## config.mk

```make
export PLATFORM = asap7
export DESIGN_NAME = vector_exec_wb
export DESIGN_NICKNAME = d
export VERILOG_FILES = /design/src/rtl/vector_exec_wb.sv
export SDC_FILE = /design/constraint.sdc
export NUM_CORES = 2
export LEC_CHECK = 0
export BUFFER_PORTS_ARGS = -buffer_cell BUFx3_ASAP7_75t_R
export CAP_MARGIN = 25
export CORE_MARGIN = 3
export CORE_UTILIZATION = 40
export CORNER = BC
export CTS_BUF_LIST = BUFx8_ASAP7_75t_R BUFx16f_ASAP7_75t_R
export DETAILED_ROUTE_END_ITERATION = 8
export GPL_ROUTABILITY_DRIVEN = 0
export PLACE_DENSITY = 0.66
export SLEW_MARGIN = 20
export SYNTH_ARGS = -nofsm -noshare
export SYNTH_HDL_FRONTEND = slang
export SYNTH_SLANG_ARGS = --single-unit
```

## constraint.sdc

```tcl
# times in ps, capacitances in fF
create_clock -name clk -period 610 [get_ports clk]
set_clock_uncertainty 15 [all_clocks]
set_input_delay 61 -clock clk [delete_from_list [all_inputs] [get_ports clk]]
set_output_delay 61 -clock clk [all_outputs]
set_load 1 [all_outputs]
```

## src/rtl/vector_exec_wb.sv

```systemverilog
// vector_exec_wb: single-instruction vector execute/writeback engine for an
// 8 x 256-bit vector register file. Reads both sources, snapshots them,
// computes LPC lanes per cycle into a result buffer, then issues one write.
// Optional feature: define VEXEC_SATURATE_EN to make ADD/SUB saturate per lane
// to the signed range instead of wrapping.
// All outputs are registered off the current state, so each output becomes
// visible one cycle after the state that decides it.
module vector_exec_wb #(
    parameter int unsigned LANE_W = 16,
    parameter int unsigned LPC    = 4
) (
    input  logic         clk,
    input  logic         Vreset,
    input  logic         Vstart,
    input  logic [1:0]   Vop,
    input  logic [2:0]   VsrcA,
    input  logic [2:0]   VsrcB,
    input  logic [2:0]   Vdst,
    input  logic [255:0] Va,
    input  logic [255:0] Vb,
    output logic [2:0]   VreadA,
    output logic [2:0]   VreadB,
    output logic [2:0]   VwrAddr,
    output logic [255:0] Vwrdata,
    output logic         VwrEn,
    output logic         VwrStart,
    output logic         Vbusy,
    output logic         Vdone
);

    localparam int unsigned NLANE = 256 / LANE_W;
    localparam int unsigned NCYC  = NLANE / LPC;
    localparam int unsigned CNT_W = (NCYC > 1) ? $clog2(NCYC) : 1;
    localparam logic [CNT_W-1:0] CNT_LAST = CNT_W'(NCYC - 1);

    typedef enum logic [2:0] {
        StIdle,
        StRd,
        StCap,
        StExec,
        StWb,
        StDone
    } state_e;

    state_e           state_q, state_d;
    logic [1:0]       op_q, op_d;
    logic [2:0]       dst_q, dst_d;
    logic [CNT_W-1:0] cnt_q, cnt_d;
    logic [255:0]     opa_q, opa_d;
    logic [255:0]     opb_q, opb_d;
    logic [255:0]     res_q, res_d;
    logic [2:0]       read_a_q, read_a_d;
    logic [2:0]       read_b_q, read_b_d;
    logic             wr_en_q, wr_en_d;
    logic [2:0]       wr_addr_q, wr_addr_d;
    logic [255:0]     wr_data_q, wr_data_d;
    logic             busy_q, busy_d;
    logic             done_q, done_d;

    // One lane of the datapath; lanes never interact.
    function automatic logic [LANE_W-1:0] lane_op(input logic [1:0]        op,
                                                  input logic [LANE_W-1:0] a,
                                                  input logic [LANE_W-1:0] b);
        logic [LANE_W-1:0] r;
`ifdef VEXEC_SATURATE_EN
        logic [LANE_W:0] ext;
        ext = '0;
`endif
        r = '0;
        unique case (op)
`ifdef VEXEC_SATURATE_EN
            2'b00: ext = {a[LANE_W-1], a} + {b[LANE_W-1], b};
            2'b01: ext = {a[LANE_W-1], a} - {b[LANE_W-1], b};
`else
            2'b00: r = a + b;
            2'b01: r = a - b;
`endif
            2'b10: r = a & b;
            default: r = ($signed(a) > $signed(b)) ? a : b;
        endcase
`ifdef VEXEC_SATURATE_EN
        // Sign-extended sum: the top two bits differ exactly on signed overflow.
        if (op[1] == 1'b0) begin
            if (ext[LANE_W] != ext[LANE_W-1]) begin
                r = ext[LANE_W] ? {1'b1, {(LANE_W-1){1'b0}}} : {1'b0, {(LANE_W-1){1'b1}}};
            end else begin
                r = ext[LANE_W-1:0];
            end
        end
`endif
        return r;
    endfunction

    // Next-state, datapath and registered-output decode.
    always_comb begin
        state_d   = state_q;
        op_d      = op_q;
        dst_d     = dst_q;
        cnt_d     = cnt_q;
        opa_d     = opa_q;
        opb_d     = opb_q;
        res_d     = res_q;
        read_a_d  = read_a_q;
        read_b_d  = read_b_q;
        wr_en_d   = 1'b0;
        wr_addr_d = '0;
        wr_data_d = '0;
        busy_d    = busy_q;
        done_d    = 1'b0;

        unique case (state_q)
            StIdle: begin
                if (Vstart) begin
                    op_d     = Vop;
                    dst_d    = Vdst;
                    read_a_d = VsrcA;
                    read_b_d = VsrcB;
                    busy_d   = 1'b1;
                    state_d  = StRd;
                end
            end
            StRd: begin
                // Regfile samples the read addresses on this edge.
                state_d = StCap;
            end
            StCap: begin
                // Snapshot so later regfile read data cannot leak into the result.
                opa_d   = Va;
                opb_d   = Vb;
                cnt_d   = '0;
                state_d = StExec;
            end
            StExec: begin
                for (int unsigned j = 0; j < LPC; j++) begin
                    res_d[(32'(cnt_q) * LPC + j) * LANE_W +: LANE_W] =
                        lane_op(op_q,
                                opa_q[(32'(cnt_q) * LPC + j) * LANE_W +: LANE_W],
                                opb_q[(32'(cnt_q) * LPC + j) * LANE_W +: LANE_W]);
                end
                cnt_d = cnt_q + CNT_W'(1);
                if (cnt_q == CNT_LAST) begin
                    state_d = StWb;
                end
            end
            StWb: begin
                wr_en_d   = 1'b1;
                wr_addr_d = dst_q;
                wr_data_d = res_q;
                state_d   = StDone;
            end
            StDone: begin
                done_d  = 1'b1;
                busy_d  = 1'b0;
                state_d = StIdle;
            end
            default: begin
                state_d = StIdle;
            end
        endcase
    end

    // State and output registers; reset aborts any op in flight without a write.
    always_ff @(posedge clk) begin
        if (Vreset) begin
            state_q   <= StIdle;
            op_q      <= '0;
            dst_q     <= '0;
            cnt_q     <= '0;
            opa_q     <= '0;
            opb_q     <= '0;
            res_q     <= '0;
            read_a_q  <= '0;
            read_b_q  <= '0;
            wr_en_q   <= 1'b0;
            wr_addr_q <= '0;
            wr_data_q <= '0;
            busy_q    <= 1'b0;
            done_q    <= 1'b0;
        end else begin
            state_q   <= state_d;
            op_q      <= op_d;
            dst_q     <= dst_d;
            cnt_q     <= cnt_d;
            opa_q     <= opa_d;
            opb_q     <= opb_d;
            res_q     <= res_d;
            read_a_q  <= read_a_d;
            read_b_q  <= read_b_d;
            wr_en_q   <= wr_en_d;
            wr_addr_q <= wr_addr_d;
            wr_data_q <= wr_data_d;
            busy_q    <= busy_d;
            done_q    <= done_d;
        end
    end

    assign VreadA   = read_a_q;
    assign VreadB   = read_b_q;
    assign VwrAddr  = wr_addr_q;
    assign Vwrdata  = wr_data_q;
    assign VwrEn    = wr_en_q;
    assign VwrStart = wr_en_q;
    assign Vbusy    = busy_q;
    assign Vdone    = done_q;

endmodule

```

## asap7_excerpts/config.mk

```make
# Excerpt of asap7/config.mk
# A value set with ?= is a default, which the design's own settings replace.
export DONT_USE_CELLS          = *x1p*_ASAP7* *xp*_ASAP7*
export DONT_USE_CELLS          += SDF* ICG*
export MIN_ROUTING_LAYER       ?= M2
export MIN_CLK_ROUTING_LAYER   ?= M4
export MAX_ROUTING_LAYER       ?= M7
```

## asap7_excerpts/tech.lef

```lef
# Excerpt of asap7/lef/asap7_tech_1x_201209.lef
LAYER M2
  TYPE ROUTING ;
  DIRECTION HORIZONTAL ;
  WIDTH 0.018 ;
  PITCH 0.045 0.036 ;
END M2
LAYER M3
  TYPE ROUTING ;
  DIRECTION VERTICAL ;
  PITCH 0.036 ;
  WIDTH 0.018 ;
END M3
LAYER M4
  TYPE ROUTING ;
  DIRECTION HORIZONTAL ;
  PITCH 0.048 ;
  WIDTH 0.024 ;
END M4
LAYER M5
  TYPE ROUTING ;
  DIRECTION VERTICAL ;
  PITCH 0.048 ;
  WIDTH 0.024 ;
END M5
LAYER M6
  TYPE ROUTING ;
  DIRECTION HORIZONTAL ;
  PITCH 0.064 ;
  WIDTH 0.032 ;
END M6
LAYER M7
  TYPE ROUTING ;
  DIRECTION VERTICAL ;
  PITCH 0.064 ;
  WIDTH 0.032 ;
  TYPE ROUTING ;
  DIRECTION VERTICAL ;
END M7
# Excerpt of asap7/lef/asap7sc7p5t_28_R_1x_220121a.lef
SITE asap7sc7p5t
  CLASS CORE ;
  SIZE 0.054 BY 0.270 ;
END asap7sc7p5t
```

## asap7_excerpts/setRC.tcl

```tcl
# Excerpt of asap7/setRC.tcl
# kohm/um and fF/um, for estimates until the routed wires are extracted.
set_layer_rc -layer M2 -resistance 4.62311E-02 -capacitance 1.84542E-01
set_layer_rc -layer M3 -resistance 3.63251E-02 -capacitance 1.53955E-01
set_layer_rc -layer M4 -resistance 2.03083E-02 -capacitance 1.89434E-01
set_layer_rc -layer M5 -resistance 1.93005E-02 -capacitance 1.71593E-01
set_layer_rc -layer M6 -resistance 1.18619E-02 -capacitance 1.76146E-01
set_layer_rc -layer M7 -resistance 1.25311E-02 -capacitance 1.47030E-01
set_wire_rc -signal -resistance 3.23151E-02 -capacitance 1.73323E-01
set_wire_rc -clock -resistance 5.13971E-02 -capacitance 1.44549E-01
```

## asap7_excerpts/cells.lib

```liberty
/* Parts of the Liberty data used for synthesis and timing (excerpt, values as in the source).
   Cells: for some kinds of gate, the type with the most total area after synthesis. Some cells of
   the worst setup path after layout are included. Some of that path's arcs have their delay table,
   with only the index points near the path's slews and loads. Where several tables fit an arc's
   edges, the slowest sets its delay; tables that set no delay on this path are left out. All files
   have the units and conditions of the first. Everything else is left out. */
/* asap7/lib/NLDM/asap7sc7p5t_INVBUF_RVT_FF_nldm_220122.lib.gz */
library (asap7sc7p5t_INVBUF_RVT_FF_nldm_211120) {
  delay_model : table_lookup;
  capacitive_load_unit (1,ff);
  leakage_power_unit : "1pW";
  time_unit : "1ps";
  voltage_unit : "1V";
  nom_temperature : 0;
  nom_voltage : 0.77;
  operating_conditions (PVT_0P77V_0C) {
    process : 1;
    temperature : 0;
    voltage : 0.77;
  }
  lu_table_template (delay_template_7x7_x1) {
    variable_1 : input_net_transition;
    variable_2 : total_output_net_capacitance;
  }
  cell (INVx3_ASAP7_75t_R) {
    area : 0.0729;
    pin (Y) {
      direction : output;
      function : "!A";
      timing () {
        related_pin : "A";
        timing_sense : negative_unate;
        timing_type : combinational;
        cell_fall (delay_template_7x7_x1) {
          index_1 ("20, 40");
          index_2 ("23.04, 46.08, 92.16");
          values ( \
            "25.6521, 43.4184, 79.0566", \
            "32.1808, 49.7489, 85.6011" \
          );
        }
      }
    }
    pin (A) {
      direction : input;
      capacitance : 1.95945;
    }
  }
}
/* asap7/lib/NLDM/asap7sc7p5t_OA_RVT_FF_nldm_211120.lib.gz */
library (asap7sc7p5t_OA_RVT_FF_nldm_211120) {
  lu_table_template (delay_template_7x7_x1) {
    variable_1 : input_net_transition;
    variable_2 : total_output_net_capacitance;
  }
  cell (OA211x2_ASAP7_75t_R) {
    area : 0.11664;
    leakage_power () {
      value : 109.87;
    }
    pin (Y) {
      direction : output;
      function : "(A1 * B * C) + (A2 * B * C)";
      timing () {
        related_pin : "C";
        timing_sense : positive_unate;
        timing_type : combinational;
        when : "(A1 * A2 * B)";
        cell_fall (delay_template_7x7_x1) {
          index_1 ("80, 160, 320");
          index_2 ("1.44, 2.88, 5.76");
          values ( \
            "51.105, 54.2167, 59.0118", \
            "68.6112, 72.0345, 77.2663", \
            "94.7547, 98.6063, 104.514" \
          );
        }
      }
    }
    pin (A1) {
      direction : input;
      capacitance : 0.541166;
    }
    pin (A2) {
      direction : input;
      capacitance : 0.570419;
    }
    pin (B) {
      direction : input;
      capacitance : 0.437017;
    }
    pin (C) {
      direction : input;
      capacitance : 0.447261;
    }
  }
}
/* asap7/lib/NLDM/asap7sc7p5t_SIMPLE_RVT_FF_nldm_211120.lib.gz */
library (asap7sc7p5t_SIMPLE_RVT_FF_nldm_250407) {
  lu_table_template (delay_template_7x7) {
    variable_1 : input_net_transition;
    variable_2 : total_output_net_capacitance;
  }
  cell (NAND2x1_ASAP7_75t_R) {
    area : 0.08748;
    cell_leakage_power : 73.0228;
    leakage_power () {
      value : 73.0228;
    }
    pin (Y) {
      direction : output;
      function : "(!A) + (!B)";
    }
    pin (A) {
      direction : input;
      capacitance : 1.07898;
    }
    pin (B) {
      direction : input;
      capacitance : 1.08055;
    }
  }
  cell (NOR2x1_ASAP7_75t_R) {
    area : 0.08748;
    pin (Y) {
      direction : output;
      function : "(!A * !B)";
      timing () {
        related_pin : "A";
        timing_sense : negative_unate;
        timing_type : combinational;
        cell_fall (delay_template_7x7) {
          index_1 ("40, 80");
          index_2 ("11.52, 23.04");
          values ( \
            "43.6113, 70.3589", \
            "55.9191, 83.3349" \
          );
        }
      }
    }
    pin (A) {
      direction : input;
      capacitance : 1.08944;
    }
    pin (B) {
      direction : input;
      capacitance : 1.10419;
    }
  }
  cell (OR3x1_ASAP7_75t_R) {
    area : 0.08748;
    pin (Y) {
      direction : output;
      function : "(A) + (B) + (C)";
      timing () {
        related_pin : "B";
        timing_sense : positive_unate;
        timing_type : combinational;
        cell_fall (delay_template_7x7) {
          index_1 ("10, 20");
          index_2 ("2.88, 5.76, 11.52");
          values ( \
            "27.0857, 34.4821, 48.1633", \
            "29.2927, 36.6892, 50.3726" \
          );
        }
      }
    }
    pin (A) {
      direction : input;
      capacitance : 0.653695;
    }
    pin (B) {
      direction : input;
      capacitance : 0.613187;
    }
    pin (C) {
      direction : input;
      capacitance : 0.646268;
    }
  }
}
/* asap7/lib/NLDM/asap7sc7p5t_SEQ_RVT_FF_nldm_220123.lib */
library (asap7sc7p5t_SEQ_RVT_FF_nldm_220123) {
  lu_table_template (delay_template_7x7) {
    variable_1 : input_net_transition;
    variable_2 : total_output_net_capacitance;
  }
  cell (DFFHQNx1_ASAP7_75t_R) {
    area : 0.2916;
    leakage_power () {
      value : 150.698;
    }
    pin (QN) {
      direction : output;
      function : "IQN";
    }
    pin (CLK) {
      direction : input;
      capacitance : 0.52201;
    }
    pin (D) {
      direction : input;
      capacitance : 0.62135;
    }
    ff (IQN,IQNN) {
      clocked_on : "CLK";
      next_state : "!D";
    }
  }
  cell (DFFHQNx3_ASAP7_75t_R) {
    area : 0.32076;
    pin (QN) {
      direction : output;
      function : "IQN";
      timing () {
        related_pin : "CLK";
        timing_sense : non_unate;
        timing_type : rising_edge;
        cell_rise (delay_template_7x7) {
          index_1 ("10, 20");
          index_2 ("2.88, 5.76");
          values ( \
            "48.812, 53.8605", \
            "51.4006, 56.4425" \
          );
        }
      }
    }
    pin (CLK) {
      direction : input;
      capacitance : 0.522174;
    }
    pin (D) {
      direction : input;
      capacitance : 0.621641;
    }
    ff (IQN,IQNN) {
      clocked_on : "CLK";
      next_state : "!D";
    }
  }
}
```

Word level (Yosys, flattened, before mapping)
Index checks and enable logic that the tools add are counted.
W data, S select, Z words.
{"block": "classes", "add_sub_neg": 16, "magnitude_cmp": 4, "n_eq_ne": 10, "n_shift": 16, "n_mux": 24, "bitwise_logic": 5, "n_reduce_logical": 8}
{"op": "$shiftx A256 B33 Y16", "count": 6}
{"op": "$bwmux W256", "count": 4}
{"op": "$shift A16 B34 Y256 const A", "count": 4}
{"op": "$shiftx A16 B34 Y256", "count": 4}
{"op": "$shiftx A256 B9 Y16", "count": 2}
{"op": "$pmux W16 S3", "count": 4}
{"op": "$mux W16", "count": 8}
{"op": "$neg A9 Y34", "count": 3}
{"op": "$add A16 B16 Y16", "count": 4}
{"op": "$and A16 B16 Y16", "count": 4}
{"op": "$gt A16 B16 Y1", "count": 4}
{"op": "$sub A16 B16 Y16", "count": 4}
{"op": "$neg A8 Y34", "count": 1}
{"op": "$pmux W3 S5", "count": 1}
{"op": "$add A4 B2 Y5 const B", "count": 2}
{"op": "$eq A3 B2 Y1 const B", "count": 2}
{"op": "$eq A3 B3 Y1 const B", "count": 2}
{"op": "$mux W3", "count": 2}
{"op": "$reduce_and A2 Y1", "count": 3}
{"op": "$add A4 B1 Y5 const B", "count": 1}
{"op": "$eq A2 B2 Y1 const B", "count": 2}
{"op": "$ne A2 B2 Y1 const B", "count": 2}
{"op": "$pmux W2 S2", "count": 1}
{"op": "$reduce_bool A2 Y1", "count": 2}
{"op": "other kinds (9)", "count": 11}
{"block": "totals", "register_bits": 1046, "in_bits": 526, "output_inout_bits": 269, "wordCells": 97}

Depth between registers and ports, before layout
{"block": "depth", "word_depth": 10, "mapped_depth": 24, "mapped_depth_nobuf": 19}

Worst setup path before layout
Ideal clock, no wire load.
{"block": "synth_path", "path_kind": "reg2reg", "startpoint": "reg cnt_q[0]", "endpoint": "reg res_q[123]", "setup_time_ps": 11.7, "arrival_time_ps": 506.8, "t_required_ps": 583.3, "path_slack_ps": 76.5, "path_stages_with_launch": 23, "path_buffers": 6, "synth_period_minus_slack_ps": 533.5, "cell_sequence": "DFFHQNx1 -> BUFx6f -> BUFx4f -> BUFx3 -> BUFx2 -> OA211x2 -> NOR2x1 -> XNOR2x2 -> OR4x1 -> OA21x2 -> OA21x2 -> OA21x2 -> MAJx2 -> MAJx2 -> FAx1 -> OA31x2 -> BUFx4f -> BUFx2 -> NOR2x1 -> AO21x1 -> AO21x1 -> AOI22x1 -> AOI21x1"}
{"block": "synth_between", "elab_chain_len": 10, "elab_cells_between_ends": 55, "classes_between": "15 x add/sub; 4 x order compare; 16 x shift; 16 x mux; 4 x bitwise"}
{"element": "start: declaration", "line_no": "48", "rtl": "logic [CNT_W-1:0] cnt_q, cnt_d;"}
{"element": "start signal: assignment", "line_no": "183", "rtl": "cnt_q <= cnt_d;"}
{"element": "$add A4 B1 Y5 (tied with other cells)", "line_no": "135, 137, 138"}
{"element": "$shiftx A256 B33 Y16 (tied with other cells)", "line_no": "137", "rtl": "opa_q[(32'(cnt_q) * LPC + j) * LANE_W +: LANE_W],"}
{"element": "$gt A16 B16 Y1 or $mux W16 (tied branches)", "line_no": "79", "rtl": "default: r = ($signed(a) > $signed(b)) ? a : b;"}
{"element": "$mux W16 or $pmux W16 S3 (tied branches)", "line_no": "79, 70"}
{"element": "$pmux W16 S3 or $mux W16 (tied branches)", "line_no": "70, 111"}
{"element": "$mux W16 or $shiftx A16 B34 Y256 (tied branches)", "line_no": "111, 135"}
{"element": "$shiftx A16 B34 Y256 or $bwmux W256 (tied branches)", "line_no": "135", "rtl": "res_d[(32'(cnt_q) * LPC + j) * LANE_W +: LANE_W] ="}
{"element": "$bwmux W256 (2 in a row)", "line_no": "135"}
{"element": "$bwmux W256 *", "line_no": "135"}
{"element": "end signal: assignment", "line_no": "186", "rtl": "res_q <= res_d;"}
{"element": "end: declaration", "line_no": "51", "rtl": "logic [255:0] res_q, res_d;"}
Mark *: on every way between the ends. The rest lies on a longest branch, timed or not. The select of a mux whose other input is x is not followed.
A chain may end at the register's enable or synchronous reset.

Worst setup path after layout
{"block": "layout_path", "startpoint": "reg cnt_q[1]", "endpoint": "reg res_q[139]"}
The elaborated chain is that of the path after synthesis.

Use of the excerpt's cells after synthesis
{"cell": "DFFHQNx1", "count": 1046, "total_area_um2": 305.014}
{"cell": "OA211x2", "count": 884, "total_area_um2": 103.110}
{"cell": "NAND2x1", "count": 867, "total_area_um2": 75.845}
{"cell": "NOR2x1", "count": 389, "total_area_um2": 34.030}
{"cell": "OR3x1", "count": 64, "total_area_um2": 5.599}
{"cell": "types not in the excerpt (40)", "count": 2482, "total_area_um2": 243.078}
{"cell": "total", "count": 5732, "total_area_um2": 766.675}

Cell delays on the worst setup path of the routed design
Extracted parasitics: loads include the wires, and delays are computed at the effective capacitance, not at the whole load.
{"block": "layout_launch", "path_kind": "reg2reg", "launch_clock_arrival_ps": 70.2}
{"cell": "DFFHQNx3", "pins": "CLK->QN", "edges": "rise->rise", "input_wire_delay_ps": 0.0, "input_slew_ps": 14.8, "fanout": 2, "load_fF": 3.38, "cell_delay_ps": 50.9}
{"cell": "INVx3", "pins": "A->Y", "edges": "rise->fall", "input_wire_delay_ps": 0.2, "input_slew_ps": 21.3, "fanout": 43, "load_fF": 37.59, "cell_delay_ps": 20.1}
{"cell": "BUFx3", "pins": "A->Y", "edges": "fall->fall", "input_wire_delay_ps": 31.9, "input_slew_ps": 118.1, "fanout": 40, "load_fF": 35.07, "cell_delay_ps": 43.9}
{"cell": "OA211x2", "pins": "C->Y", "edges": "fall->fall", "input_wire_delay_ps": 44.3, "input_slew_ps": 148.3, "fanout": 1, "load_fF": 1.64, "cell_delay_ps": 66.5}
{"cell": "NOR2x1", "pins": "A->Y", "edges": "fall->rise", "input_wire_delay_ps": 0.2, "input_slew_ps": 15.7, "fanout": 8, "load_fF": 8.51, "cell_delay_ps": 28.2}
{"cell": "XNOR2x2", "pins": "A->Y", "edges": "rise->fall", "input_wire_delay_ps": 2.8, "input_slew_ps": 56.3, "fanout": 5, "load_fF": 4.86, "cell_delay_ps": 38.6}
{"cell": "OR4x1", "pins": "A->Y", "edges": "fall->fall", "input_wire_delay_ps": 0.4, "input_slew_ps": 18.6, "fanout": 3, "load_fF": 2.52, "cell_delay_ps": 31.4}
{"cell": "OR4x1", "pins": "D->Y", "edges": "fall->fall", "input_wire_delay_ps": 0.2, "input_slew_ps": 19.5, "fanout": 2, "load_fF": 2.39, "cell_delay_ps": 33.6}
{"cell": "NOR2x1", "pins": "A->Y", "edges": "fall->rise", "input_wire_delay_ps": 0.2, "input_slew_ps": 18.9, "fanout": 14, "load_fF": 12.05, "cell_delay_ps": 38.7}
{"cell": "NOR2x1", "pins": "A->Y", "edges": "rise->fall", "input_wire_delay_ps": 1.2, "input_slew_ps": 76.3, "fanout": 13, "load_fF": 11.59, "cell_delay_ps": 54.4}
{"cell": "OA211x2", "pins": "A2->Y", "edges": "fall->fall", "input_wire_delay_ps": 0.8, "input_slew_ps": 74.0, "fanout": 1, "load_fF": 0.84, "cell_delay_ps": 38.2}
{"cell": "OR3x1", "pins": "B->Y", "edges": "fall->fall", "input_wire_delay_ps": 0.1, "input_slew_ps": 14.2, "fanout": 4, "load_fF": 3.49, "cell_delay_ps": 29.2}
{"cell": "OA211x2", "pins": "A2->Y", "edges": "fall->fall", "input_wire_delay_ps": 0.8, "input_slew_ps": 23.2, "fanout": 1, "load_fF": 0.76, "cell_delay_ps": 26.2}
{"block": "layout_path_end", "arrival_time_ps": 653.1, "t_required_ps": 662.6, "path_slack_ps": 9.5}

==> run_results.csv <==
group,metric,value,unit
run_status,status,"finished, violations left",
run_status,violations,"max-slew violations",
worst_setup_path,max_stage_delay,66,ps
placed_design,dp_hpwl,18000,µm
worst_setup_path,r2r-end,"res_q[139]",
final_layout,final_cells,8020,
routing,drc,0,
floorplan,dieArea,2480,µm²
timing,rsz0062_at_grt,"no",
clock_tree,clkSinkCount,1046,
floorplan,io_pins,795,
final_layout,post-route-util,49.9,%
yosys,syn_inst,5732,
timing,slew_headroom,-0.363,%
global_routing,groute.layer.m3.usage,18.6,%
clock_tree,clockBufferDepth,3,
global_routing,use_m2,28.3,%
timing,max_freq,1670,MHz
worst_setup_path,cp-start-kind,"flop",
power_and_ir_drop,power.density,7610,nW/µm²
yosys,syn_area,767,µm²
yosys,ys_seq_area_share,39.8,%
routing,avgRoutedWirePerCell,3.04,µm
routing,vias,61400,
timing,setup_violations,0,
final_layout,layout-drive-gt1-share,53.3,%
worst_setup_path,cp-end-kind,"flop",
yosys,syn-num-nets,6267,
clock_tree,cts_tree,"built",
global_routing,grt_max_degree,137,
worst_setup_path,r2r_slack,10,ps
timing,hold_violations,0,
clock_tree,clkLatencyLatePin,80,ps
routing,post_drt_via_cell_ratio,7.66,
final_layout,syn2layout_area_growth,23.7,%
timing,slew_violations,11,
final_layout,final_cell_mix,"BUFx2 (1361), DFFHQNx1 (1043), OA211x2 (884)",
placed_design,placed_area,823,µm²
final_layout,fin_area,948,µm²
worst_setup_path,path_cells,"INVx3 -> BUFx3 -> OA211x2 -> NOR2x1 -> XNOR2x2 -> OR4x1 -> OR4x1 -> NOR2x1 -> NOR2x1 -> OA211x2 -> OR3x1 -> OA211x2",
worst_setup_path,worstPathRequired,663,ps
yosys,yosys-top-cells-area,"DFFHQNx1 (40%), OA211x2 (13%), NAND2x1 (9.9%)",
power_and_ir_drop,p_leak,625,nW
flow_run,drv_cap,0,
power_and_ir_drop,ir_drop,3.32,mV
worst_setup_path,cp-endpoint,"res_q[139]",
global_routing,track_usage,11.2,%
routing,drtIter0Drc,1583,
timing,fin_crit,600,ps
final_layout,diodes,0,
global_routing,grt_util_m4,5.78,%
floorplan,die_w,49.8,µm
hold_path,hold_class,"in2reg",
worst_setup_path,crit_fanout,43,
worst_setup_path,cp.arrival,653,ps
clock_tree,clk_pin_slew,15,ps
yosys,yosys.area.top_type,"DFFHQNx1",
routing,ant_nets,0,
timing,worst_slack,9.52,ps
final_layout,fin_nets,8109,
global_routing,grt_overflow,0,
placed_design,port_buffers,794,
yosys,netlist.area_leader.share,39.8,%
worst_setup_path,r2r-start,"cnt_q[1]",
routing,wirelength,24300,µm
placed_design,pre_cts_ws,44.8,ps
yosys,syn_area_per_cell,0.134,µm²
worst_setup_path,slowest_stage,"OA211x2",
clock_tree,postCtsSetupRepairBufs,0,
power_and_ir_drop,power,7.21,mW
timing,tightest_slew,321,ps
clock_tree,ctsResizeCount,0,
floorplan,rows,161,
floorplan,core,1900,µm²
global_routing,grt-busiest-layer,"M2",
timing,setup-tns-final,0,ps
routing,drtPass1Iterations,4,
worst_setup_path,worstSetupStartpoint,"cnt_q[1]",
global_routing,grt_pass1_vias,53800,
worst_setup_path,path_class,"reg2reg",
yosys,synth.distinct_cells,45,
timing,fin_crit_sh,98.4,%
worst_setup_path,rr_worst_depth,12,
clock_tree,h-tree-depth,2,
floorplan,die_h,49.8,µm
clock_tree,cts_made_buffers,55,
placed_design,dp_cells,6550,
yosys,synth-seq-cells,1046,
final_layout,layout_commonest_cell,"BUFx2",
timing,hold_slack,6.09,ps
yosys,ys.warnings.count,1,
global_routing,grt_pass1_wl,34400,µm
clock_tree,clockRootBuffer,"BUFx16f",
floorplan,start_util,40.3,%
cell families (layout without fill, tap and decap cells):
group,count (synthesis),count (layout),share of synthesized area [%]
and+or+nand+nor,1817,1817,21.0
AOI/OAI and AO/OA,1637,1638,26.8
DFF,1046,1046,39.8
buffers and inverters,982,2866,7.52
xor gates and xnor gates,132,132,2.76
adders and majority gates,118,118,2.11
Yosys cell counts (all sizes together):
cell type,number
AND2,232
AND3,43
AND4,25
AO21,209
AO211,92
AO22,19
AO221,21
AO222,1
AO31,12
AO32,17
AO33,1
AOI21,97
AOI211,70
AOI22,13
AOI221,20
BUF,453
DFFHQN,1046
FA,9
INV,529
MAJ,109
NAND2,868
NAND3,7
NOR2,390
NOR3,6
OA21,88
OA211,884
OA22,13
OA221,6
OA222,1
OA31,12
OAI21,55
OAI22,6
OR2,128
OR3,64
OR4,47
OR5,7
XNOR2,112
XOR2,20
what timing repair did:
item / in CTS / in global routing
hold buffers: 1332 / 29
endpoints found under the hold margin: 523 / 18
endpoints found under the setup margin: 0 / 29
sequential cells by signal (all words and copies together) (netlist names), 3 cells and up:
register  flops
Vwrdata     256
opa_q       256
opb_q       256
res_q       256
VreadA        3
VreadB        3
VwrAddr       3
dst_q         3
state_q       3
worst min-delay path by stage:
stage / cells after the start / start / to / slack [ps]
2_1_floorplan: 1 / res_q[36] / Vwrdata[36] / 20
3_5_place_dp: 1 / res_q[29] / Vwrdata[29] / 22
5_1_grt: 3 / Vb[149] / opb_q[149] / 0.2
3_3_place_gp: 1 / res_q[223] / Vwrdata[223] / 22
4_1_cts: 2 / Vb[175] / opb_q[175] / -19
6_report: 3 / Vb[175] / opb_q[175] / 6
critical path, delay by kind of cell (launching register included):
kind	cells	cell delay, ps
DFF	1	51
buffers and inverters	2	64
and+or+nand+nor	6	215
xor gates and xnor gates	1	39
AOI/OAI and AO/OA	3	131
layer usage:
metal	vias up	wire length, µm
M7	-	1
M6	2	6
M5	8	950
M4	557	3950
M3	4653	9600
M2	33000	9830
M1	23200	-
area by class of cell:
type                       count  area, µm²
tap                          403       11.8
clock inverter                38       4.13
timing repair buffer        2237        180
inverter                     529       23.3
fill                        8589        953
multi-input combinational   3705        404
clock buffer                  62       19.4
sequential                  1046        305
where the power goes:
part           switching (mW)  internal, mW
clock                   0.963         0.937
sequential              0.113          2.77
combinational            1.19          1.24
total                    2.26          4.95
(Power assumes the default switching activity.)
